===== config.mk =====
export PLATFORM = asap7
export DESIGN_NAME = uart_receiver
export DESIGN_NICKNAME = d
export VERILOG_FILES = /design/src/rtl/uart_pkg.sv /design/src/rtl/uart_receiver_sync2.sv /design/src/rtl/uart_receiver.sv
export SDC_FILE = /design/constraint.sdc
export NUM_CORES = 1
export LEC_CHECK = 0
export ABC_AREA = 1
export BUFFER_PORTS_ARGS = -buffer_cell BUFx2_ASAP7_75t_R
export CAP_MARGIN = 20
export CORE_MARGIN = 1
export CORE_UTILIZATION = 45
export CORNER = TC
export CTS_CLUSTER_SIZE = 30
export DETAILED_ROUTE_END_ITERATION = 12
export GPL_ROUTABILITY_DRIVEN = 0
export HOLD_SLACK_MARGIN = 12.0
export PLACE_DENSITY_LB_ADDON = 0.15
export SETUP_SLACK_MARGIN = 15.0
export SYNTH_ARGS = -nofsm -noshare
export SYNTH_HDL_FRONTEND = slang
export SYNTH_SLANG_ARGS = --single-unit

===== constraint.sdc =====
# times in ps, capacitances in fF
create_clock -name clk -period 310 [get_ports clk]
set_input_delay 31 -clock clk [delete_from_list [all_inputs] [get_ports clk]]
set_output_delay 31 -clock clk [all_outputs]
set_load 2 [all_outputs]

===== src/rtl/uart_pkg.sv =====
// Shared types and constants for the UART receive path.
package uart_pkg;

  typedef enum logic [1:0] {
    IDLE,
    START,
    DATA,
    STOP
  } rx_state_t;

  localparam int   DATA_BITS  = 8;
  localparam logic STOP_LEVEL = 1'b1;

endpackage


===== src/rtl/uart_receiver_sync2.sv =====
// Two-flop synchronizer for an asynchronous single-bit input; resets to 1 so an
// idle-high line is not seen as a start edge while coming out of reset.
module sync2 (
  input  logic clk,
  input  logic rstn,
  input  logic d_i,
  output logic q_o
);

  logic meta_q;
  logic sync_q;

  always_ff @(posedge clk or negedge rstn) begin
    if (!rstn) begin
      meta_q <= 1'b1;
      sync_q <= 1'b1;
    end else begin
      meta_q <= d_i;
      sync_q <= meta_q;
    end
  end

  assign q_o = sync_q;

endmodule


===== src/rtl/uart_receiver.sv =====
// 8N1 UART byte receiver: mid-bit sampling driven by a half-bit counter,
// one-cycle valid strobe when a frame with a good stop bit completes.
module uart_receiver
  import uart_pkg::*;
#(
  parameter int RECEIVER_PERIOD = 646
) (
  input  logic       clk,
  input  logic       rstn,
  input  logic       in,
  output logic [7:0] out,
  output logic       valid
);

  localparam int CNT_W = $clog2(2 * RECEIVER_PERIOD) + 1;
  localparam int IDX_W = $clog2(DATA_BITS);

  localparam logic [CNT_W-1:0] HALF_LAST = CNT_W'(RECEIVER_PERIOD - 1);
  localparam logic [CNT_W-1:0] FULL_LAST = CNT_W'(2 * RECEIVER_PERIOD - 1);
  localparam logic [IDX_W-1:0] IDX_LAST  = IDX_W'(DATA_BITS - 1);

  logic in_s;

  rx_state_t            state_q, state_d;
  logic [CNT_W-1:0]     cnt_q,   cnt_d;
  logic [IDX_W-1:0]     idx_q,   idx_d;
  logic [DATA_BITS-1:0] shift_q, shift_d;
  logic [7:0]           out_q,   out_d;
  logic                 valid_q, valid_d;

  sync2 u_sync_in (
    .clk  (clk),
    .rstn (rstn),
    .d_i  (in),
    .q_o  (in_s)
  );

  always_ff @(posedge clk or negedge rstn) begin
    if (!rstn) begin
      state_q <= IDLE;
      cnt_q   <= '0;
      idx_q   <= '0;
      shift_q <= '0;
      out_q   <= '0;
      valid_q <= 1'b0;
    end else begin
      state_q <= state_d;
      cnt_q   <= cnt_d;
      idx_q   <= idx_d;
      shift_q <= shift_d;
      out_q   <= out_d;
      valid_q <= valid_d;
    end
  end

  always_comb begin
    state_d = state_q;
    cnt_d   = cnt_q;
    idx_d   = idx_q;
    shift_d = shift_q;
    out_d   = out_q;
    valid_d = 1'b0;

    case (state_q)
      IDLE: begin
        cnt_d = '0;
        if (!in_s) begin
          state_d = START;
        end
      end

      // A start bit that is high again at its midpoint was a glitch.
      START: begin
        if (cnt_q == HALF_LAST) begin
          cnt_d = '0;
          if (in_s) begin
            state_d = IDLE;
          end else begin
            state_d = DATA;
            idx_d   = '0;
          end
        end else begin
          cnt_d = cnt_q + CNT_W'(1);
        end
      end

      DATA: begin
        if (cnt_q == FULL_LAST) begin
          cnt_d          = '0;
          shift_d[idx_q] = in_s;
          idx_d          = idx_q + IDX_W'(1);
          if (idx_q == IDX_LAST) begin
            state_d = STOP;
          end
        end else begin
          cnt_d = cnt_q + CNT_W'(1);
        end
      end

      // A low stop bit is a framing error: the byte is dropped silently.
      STOP: begin
        if (cnt_q == FULL_LAST) begin
          cnt_d   = '0;
          state_d = IDLE;
          if (in_s == STOP_LEVEL) begin
            out_d   = shift_q;
            valid_d = 1'b1;
          end
        end else begin
          cnt_d = cnt_q + CNT_W'(1);
        end
      end

      default: begin
        state_d = IDLE;
        cnt_d   = '0;
      end
    endcase
  end

  assign out   = out_q;
  assign valid = valid_q;

endmodule


# Word-level counts from Yosys, hierarchy flattened
# Index checks and enable logic that the tools add are counted.
# word_totals
register_bits	36
latchBits	0
ramBits	0
rom_bits	0
inputBits	3
out_inout_bits	9
elab_cells	52
memories	0
# op_classes
add_sub_neg	2
n_mul	0
n_div	0
magnitude_cmp	2
n_eq_ne	12
shifts	0
mux	20
n_bitwise	0
n_reduce_logical	8
# ops
cell	n
case mux 12 bit (3 select lines)	1
2-to-1 mux 12 bit	2
adder 12 x 1 -> 12 bit (second input constant)	1
equality test 12 x 10 -> 1 bit (second input constant)	1
equality test 12 x 11 -> 1 bit (second input constant)	1
2-to-1 mux 2 bit	6
inequality test 2 bit (second input constant)	6
2-to-1 mux 3 bit	3
bitwise mux 8 bit	1
case mux 2 bit (4 select lines)	1
case mux 3 bit (2 select lines)	1
AND reduction 5 bit	1
equality test 2 bit (second input constant)	2
less-than comparator 3 x 4 -> 1 bit (second input constant)	1
2-to-1 mux 1 bit	4
AND reduction 4 bit	1
adder 3 x 1 -> 3 bit (second input constant)	1
demux 1 bit (select 3 bit)	1
equality test 3 bit (second input constant)	1
greater-or-equal comparator 3 x 1 -> 1 bit (second input constant)	1
AND reduction 3 bit	1
equality test 2 x 1 -> 1 bit (second input constant)	1
zero test 2 bit	1
AND reduction 2 bit	1
other kinds (3)	3

# Longest topological paths before layout
# Gate-level depths: netlist (run 1).
# logic_depth
ltp_word	5
ltp_mapped	9
mapped_depth_nobuf	8

# Hierarchy
# A second synthesis (run 1) with hierarchy kept.
# hier_totals
cells_unflattened	230
area_unflattened_um2	31.114
# by_module_without_submodules
module	n_inst	cells_each	area_each_um2	seq_area_each_um2
uart_receiver	1	225	30.166	12.889
sync2	1	5	0.948	0.758

# Worst setup path after synthesis (run 1)
# OpenSTA, ideal clock, no wires.
# synth_path
path_kind	flip-flop to flip-flop
start	reg cnt_q[0]
end	reg cnt_q[9]
setup_ps	21.7
arrival_time_ps	241.1
required_ps	288.3
slack_ps	47.1
path_stages_with_launch	8
path_buffers	0
period_less_slack_ps	262.9
cell_sequence	DFFASRHQNx1 -> NOR2x2 -> NAND2x1 -> NOR2x2 -> NAND2x1 -> NOR2x1 -> XOR2x2 -> NOR2x2
# synth_via
elab_chain_cells	3
elab_cells_between_ends	6
classes_between	add/sub (1); eq/ne (2); mux (3)
# synth_lines
item	line_no	source
from (decl)	uart_receiver.sv:25	logic [CNT_W-1:0] cnt_q, cnt_d;
from (signal assigned)	uart_receiver.sv:48	cnt_q <= cnt_d;
adder 12 x 1 -> 12 bit, or another cell as far along	uart_receiver.sv:83, uart_receiver.sv:96, uart_receiver.sv:110	
2-to-1 mux 12 bit (on tied branches)	uart_receiver.sv:74, uart_receiver.sv:88, uart_receiver.sv:102	
case mux 12 bit (3 select lines) (*)	uart_receiver.sv:64	case (state_q)
net cnt_d[9]	uart_receiver.sv:25	
# The timed path passes the listed nets; every way through them passes the cells marked *.
# A chain may end at the register's enable or synchronous reset.

# Worst setup path in the final report (run 1)
# layout_path
start	reg cnt_q[1]
end	reg cnt_q[9]
# Same word-level chain as after synthesis.

==> results.md, run 1 <==
- Outcome: completed
- Final WS setup: 29.0 ps
- Critical path peak fanout: 6
- Fill cells: 395
- Most frequent CP cell: NOR2x2
- Die X: 10.5 um
- I/O pin count: 12
- Vias per inst: 5.38
- Syn. warnings: 1
- Yosys top cell by area: DFFASRHQNx1
- RSZ-0062 raised after global routing: false
- Worst Tran Pin Value: 105 ps
- Clock sink count: 36
- Area contributors post-synth: DFFASRHQNx1 42%, NAND2x1 9.4%, NOR2x1 7.8%, INVx1 5.5%, NAND3x1 5.4%
- Fin crit share: 0.906
- Vias in the first global route: 1923
- Crit path buf inv count: 0
- Global-route wire length before repair: 847 um
- Average cell area after synthesis: 0.136 um2
- Fmax: 3560 MHz
- Final WL: 479 um
- Mapped Area: 32.7 um2
- Gr usage total: 0.0589
- DIE AREA: 111 um2
- Total number of vias: 1957
- PortBufs: 11
- Flops & latches, synth: 36
- Setup Slack @ Placement: 28.2 ps
- Endpoints failing setup: 0
- PnR Total Power: 165 uW
- Die Height: 10.5 um
- Largest net degree at the start of global routing: 35
- Antenna-violating nets left: 0
- Wire per inst: 1.32 um
- Hold EP: u_sync_in.meta_q
- Total negative slack: 0 ps
- Hold Path Cell Cnt: 4
- Synth unique cells: 26
- Hold Crit Class: primary input to flip-flop
- Final Hold Fails: 0
- Cts repair resizes: 0
- Diode count: 0
- Cts bufs inserted: 5
- Flop2flop setup slack: 29 ps
- Tmin final: 281 ps
- Routed M4 length: 24 um
- Worst setup EP type: flip-flop
- Peak VDD IR: 1.60 mV
- CTS max path bufs: 2
- Crit path DAT: 316 ps
- Core Rows: 31
- Clk slew on worst S/H paths: 32 ps
- CTS tree: built
- Hpwl dp: 366 um
- H-tree levels: 2
- Drt pass-1 iters: 3
- Area Overhead vs Synth: 15.8%
- Number of max-cap violations: 0
- Core Area: 71.0 um2
- Reg2reg path depth: 7
- Worst setup path class: flip-flop to flip-flop
- Min-delay src: in
- Overflow after GRT: 0
- Nets: 305
- Clock Latency Late Sink: 51 ps
- Drt drc: 0
- FF-to-FF End: cnt_q[9]
- M3 WL post-DR: 254 um
- Relative slew slack: 0.672
- Crit Reg-Reg Startpoint: cnt_q[1]
- Critical Path RT: 345 ps
- CP cell instances: NOR2x2, NAND2x1, NOR2x2, NAND2x1, NOR2x1, XOR2x2, NOR2x2
- Seq/Total Area, Yosys: 0.418
- Clock Skew: 4.64 ps
- CP top delay family: simple AND/OR/NAND/NOR gates
- Leakage: 27.5 nW
- Max incr delay on CP: 83 ps
- Slowest cell on the critical path: DFFASRHQNx1
- Initial DRC count: 37
- Max-slew violation count: 0
- Crit start category: flip-flop
- PD cells: 4360 nW/um2
- M2 wire length: 191 um
- Area share of the largest cell type after synthesis: 0.418
- Starting Density: 0.460
- Clock root buffer: BUFx2
- Share of cells above drive strength 1: 0.209
- Gate Count Post-Synth: 241
[metal layers]
| layer | part of all wire | up-vias | track usage |
|---|---|---|---|
| M5 | 0.019 | 0 | 0.0172 |
| M3 | 0.53 | 44 | 0.124 |
| M1 | - | 822 | - |
| M7 | 0 | - | 0 |
| M4 | 0.050 | 7 | 0.0184 |
| M6 | 0 | 0 | 0 |
| M2 | 0.40 | 1084 | 0.126 |
[flip-flops by register name, summed over array words and instances (netlist names)]
| signal | cells |
|---|---|
| cnt_q | 12 |
| out | 8 |
| shift_q | 8 |
| idx_q | 3 |
| state_q | 2 |
| u_sync_in.meta_q | 1 |
| u_sync_in.q_o | 1 |
| valid | 1 |
[cells in the final DEF (no fill, tap or decap)]
master / count
NAND2x2: 7
OR4x1: 2
NAND3x1: 11
AOI21x1: 3
OR3x1: 8
NOR2x2: 5
INVx4: 1
INVx1: 41
AND2x2: 8
NAND2x1: 35
AND3x1: 12
TIEHIx1: 36
BUFx2: 24
INVx2: 3
AO21x2: 2
DFFASRHQNx1: 36
AO21x1: 10
OAI21x1: 13
BUFx3: 4
NOR2x1: 29
XOR2x2: 4
BUFx10: 1
NOR3x2: 1
XNOR2x2: 1
NOR3x1: 3
INVx3: 2
[synthesized netlist by cell type]
library cell	number
INVx1	41
DFFASRHQNx1	36
NAND2x1	35
NOR2x1	29
OAI21x1	13
AND3x1	12
NAND3x1	11
AO21x1	10
AND2x2	8
OR3x1	8
NAND2x2	7
NOR2x2	5
XOR2x2	4
AOI21x1	3
INVx2	3
NOR3x1	3
AO21x2	2
INVx3	2
OR4x1	2
BUFx12f	1
BUFx2	1
BUFx6f	1
INVx4	1
NOR3x2	1
TIEHIx1	1
XNOR2x2	1
[timing repair]
action | in CTS | in global routing
hold buffers | 7 | 0
setup buffers | 0 | 1
setup endpoints to repair | 0 | 1
hold endpoints to repair | 17 | 0
[through the flow]
| stage | utilization | instance area (um2) | cells | hold slack (ps) |
|---|---|---|---|---|
| 5_1_grt | 0.533 | 37.8 | 364 | 21.3 |
| 3_5_place_dp | 0.516 | 36.6 | 349 | 25.4 |
| 3_3_place_gp | 0.516 | 36.6 | 349 | 25.3 |
| 6_report | 0.533 | 37.8 | 364 | 25.8 |
| 4_1_cts | 0.532 | 37.7 | 363 | 22.3 |
| 2_1_floorplan | - | 34.2 | 276 | 4.33 |
[logic make-up (layout without fill, tap and decap cells)]
group,count (synthesis),in the layout,synth area share
simple gates,121,121,0.384
buf+inv,50,76,0.0821
flops,36,36,0.418
compound gates,28,28,0.0902
xor+xnor,5,5,0.0246
other cells,1,36,0.00134
[worst max-delay path by stage]
stage                     startpoint  endpoint  slack [ps]  depth (start not counted)
after global routing        cnt_q[4]  cnt_q[2]          18                          8
after CTS                   cnt_q[1]  cnt_q[9]          22                          7
after floorplan             cnt_q[0]  cnt_q[9]          47                          7
after global placement      cnt_q[1]  cnt_q[9]          25                          7
after detailed placement    cnt_q[0]  cnt_q[9]          28                          7
final                       cnt_q[1]  cnt_q[9]          29                          7
[area by class of cell]
type	instances	area, um2	share of cell area
Clock buffer	7	0.642	0.0170
Inverter	47	2.20	0.0582
Multi-Input combinational cell	154	16.3	0.431
Sequential cell	36	13.6	0.361
Tap cell	62	1.81	0.0478
Tie cell	36	1.57	0.0416
Timing Repair Buffer	22	1.66	0.0439
[tightest hold or removal path: stages]
cell and delay, ps:
BUFx2 15, BUFx2 17, BUFx2 17, BUFx2 17
[report_power, final]
group | switching [mW] | internal, mW | total (mW)
Sequential | 0.000485 | 0.0791 | 0.0796
Clock | 0.0430 | 0.0331 | 0.0761
Combinational | 0.00720 | 0.00193 | 0.00915
Total | 0.0507 | 0.114 | 0.165
No activity file was read; power rests on OpenSTA's default activity.
==> run 2: changes to the inputs <==
--- a/config.mk
+++ b/config.mk
@@ -6,16 +6,17 @@
 export NUM_CORES = 1
 export LEC_CHECK = 0
 export ABC_AREA = 1
-export BUFFER_PORTS_ARGS = -buffer_cell BUFx2_ASAP7_75t_R
 export CAP_MARGIN = 20
 export CORE_MARGIN = 1
 export CORE_UTILIZATION = 45
 export CORNER = TC
 export CTS_CLUSTER_SIZE = 30
 export DETAILED_ROUTE_END_ITERATION = 12
+export DONT_BUFFER_PORTS = 1
 export GPL_ROUTABILITY_DRIVEN = 0
 export HOLD_SLACK_MARGIN = 12.0
 export PLACE_DENSITY_LB_ADDON = 0.15
+export RECOVER_POWER = 25
 export SETUP_SLACK_MARGIN = 15.0
 export SYNTH_ARGS = -nofsm -noshare
 export SYNTH_HDL_FRONTEND = slang
==> run 2 against run 1 <==
Compared with the run above:
- largest power group is now clock
- critical path depth increased by 1
- combinational power decreased by 11%
- clock-buffer cell count unchanged
- sequential power about the same
- first-iteration DRC count decreased by 49%
- die area unchanged
- routed wire length decreased by 0.63%
- worst hold slack got worse by 9.8 ps
==> results.md, run 2 (synthesis gave the netlist of run 1 again) <==
- Flop2flop setup slack: 25 ps (was 29 ps)
- CP endpoint: cnt_q[2] (was cnt_q[9])
- CP cell instances: NAND2x2, INVx3, NAND2x2, NOR2x1, AOI21x1, NOR2x2, INVx4, AND3x1 (was NOR2x2, NAND2x1, NOR2x2, NAND2x1, NOR2x1, XOR2x2, NOR2x2)
- Gr usage total: 0.0589 (about the same)
- CP top delay family: simple AND/OR/NAND/NOR gates (unchanged)
- Endpoints failing setup: 0 (unchanged)
- Most used routing layer: M3 (was M2)
- Worst setup path class: flip-flop to flip-flop (unchanged)
- Vias per inst: 5.44 (was 5.38)
- Post-layout instance area: 37.4 um2 (was 37.8 um2)
- Placed cell area: 35.7 um2 (was 36.6 um2)
- Cts bufs inserted: 5 (unchanged)
- Total negative slack: 0 ps (unchanged)
- Outcome: completed (unchanged)
- Die X: 10.5 um (unchanged)
- I/O pin count: 12 (unchanged)
- CTS max path bufs: 2 (unchanged)
- Starting Density: 0.460 (unchanged)
- H-tree levels: 2 (unchanged)
- Tmin final: 285 ps (was 281 ps)
- Max incr delay on CP: 91 ps (was 83 ps)
- Crit path buf inv count: 2 (was 0)
- Max FFs per register: 12 (unchanged)
- Core Rows: 31 (unchanged)
- Number of max-cap violations: 0 (unchanged)
- Peak VDD IR: 1.71 mV (was 1.60 mV)
- Relative slew slack: 0.496 (was 0.672)
- Antenna-violating nets left: 0 (unchanged)
- DIE AREA: 111 um2 (unchanged)
- Crit start category: flip-flop (unchanged)
- Fmax: 3510 MHz (was 3560 MHz)
- Multi-input gate area: 16.3 um2 (unchanged)
- Clock root buffer: BUFx2 (unchanged)
- RSZ-0062 raised after global routing: false (unchanged)
- Global-route wire length before repair: 836 um (was 847 um)
- Slowest cell on the critical path: DFFASRHQNx1 (unchanged)
- Share of cells above drive strength 1: 0.184 (was 0.209)
- Fin crit share: 0.920 (was 0.906)
- Worst setup EP type: flip-flop (unchanged)
- Final WL: 476 um (was 479 um)
- Area Overhead vs Synth: 14.4% (was 15.8%)
- Wire per inst: 1.34 um (was 1.32 um)
- Worst setup path start: cnt_q[4] (was cnt_q[1])
- Grt M3 use: 0.128 (was 0.124)
- Most frequent cells in the layout: 41 x INVx1, 36 x DFFASRHQNx1, 36 x TIEHIx1 (unchanged)
- Critical path depth: 8 (was 7)
- Nets: 295 (was 305)
- Crit path DAT: 321 ps (was 316 ps)
- Seq. cell area: 13.6 um2 (unchanged)
- Overflow after GRT: 0 (unchanged)
- Die Height: 10.5 um (unchanged)
- CTS tree: built (unchanged)
- Diode count: 0 (unchanged)
- M4 usage: 0.0206 (was 0.0184)
- Most frequent CP cell: NAND2x2 (was NOR2x2)
- Largest net degree at the start of global routing: 37 (was 35)
- Worst Tran Pin Value: 161 ps (was 105 ps)
- PortBufs: 0 (was 11)
- Fill cells: 412 (was 395)
- Reg2reg path depth: 8 (was 7)
- Drt drc: 0 (unchanged)
- Clock Latency Late Sink: 54 ps (was 51 ps)
- Critical Path RT: 346 ps (was 345 ps)
- Clock Skew: 5.71 ps (was 4.64 ps)
- Drt pass-1 iters: 3 (unchanged)
- Hpwl dp: 365 um (was 366 um)
- Crit Reg-Reg Startpoint: cnt_q[4] (was cnt_q[1])
- Final Hold Fails: 0 (unchanged)
- Commonest non-fill, non-tap cell in the layout: INVx1 (unchanged)
- Critical path peak fanout: 8 (was 6)
- PD cells: 4860 nW/um2 (was 4360 nW/um2)
- Max-slew violation count: 0 (unchanged)
- Initial DRC count: 19 (was 37)
- Leakage: 27.0 nW (was 27.5 nW)
- Core Area: 71.0 um2 (unchanged)
- Hold Crit Class: primary input to async pin (was primary input to flip-flop)
- Total number of vias: 1931 (was 1957)
- Clock sink count: 36 (unchanged)
- Vias in the first global route: 1904 (was 1923)
- Cts repair resizes: 0 (unchanged)
- FF-to-FF End: cnt_q[2] (was cnt_q[9])
- Top reg by flops: cnt_q (unchanged)
- Clk slew on worst S/H paths: 37 ps (was 32 ps)
- M2 usage: 0.121 (was 0.126)
run 2: changes by cell type in the layout (fill, tap and decap cells not counted), sizes merged:
cell  change
BUF      -10
INV       +1
run 2: worst min-delay path by stage:
stage	to	startpoint	cells past startpoint
2_1_floorplan	u_sync_in.meta_q	rstn	0
3_3_place_gp	u_sync_in.meta_q	rstn	0
3_5_place_dp	u_sync_in.meta_q	rstn	0
4_1_cts	cnt_q[10]	rstn	2
5_1_grt	u_sync_in.meta_q	in	4
6_report	cnt_q[10]	rstn	2
run 2: layer usage:
metal / share of wire / wire, um
M5: 0.017 / 8
M4: 0.055 / 26
M7: 0 / 0
M6: 0 / 0
M3: 0.53 / 252
M2: 0.39 / 188
run 2: layout make-up:
type / instances / area share
flip-flops and latches: 36 / 0.365
tie cells: 36 / 0.0422
multi-input cells: 154 / 0.436
clock inverters: 1 / 0.00273
repair buffers: 12 / 0.0258
clock buffers: 7 / 0.0207
well taps: 62 / 0.0484
inverters: 47 / 0.0589
run 2: repair_timing:
item                                    CTS  global route
hold endpoints to repair                 37             0
setup buffers                             0             4
hold buffers                              6             0
endpoints found under the setup margin    0             1
run 2: metrics by stage:
| step | power [mW] | hold slack [ps] | utilization | setup WS, ps | instances |
|---|---|---|---|---|---|
| final | 0.182 | 16.0 | 0.526 | 24.8 | 355 |
| after CTS | 0.184 | 17.2 | 0.521 | 23.3 | 351 |
| after global placement | 0.0867 | 6.92 | 0.503 | 26.6 | 337 |
| after global routing | 0.189 | 17.3 | 0.526 | 17.2 | 355 |
| after floorplan | 0.0864 | 4.33 | - | 47.1 | 276 |
| after detailed placement | 0.0867 | 6.95 | 0.503 | 27.8 | 337 |
run 2: report_power, final:
group / switching, mW / leakage (nW) / total (mW) / internal, mW
registers: 0.000471 / 5.33 / 0.0795 / 0.0790
logic: 0.00693 / 20.6 / 0.00815 / 0.00120
clock network: 0.0487 / 1.08 / 0.0941 / 0.0454
total: 0.0561 / 27.0 / 0.182 / 0.126
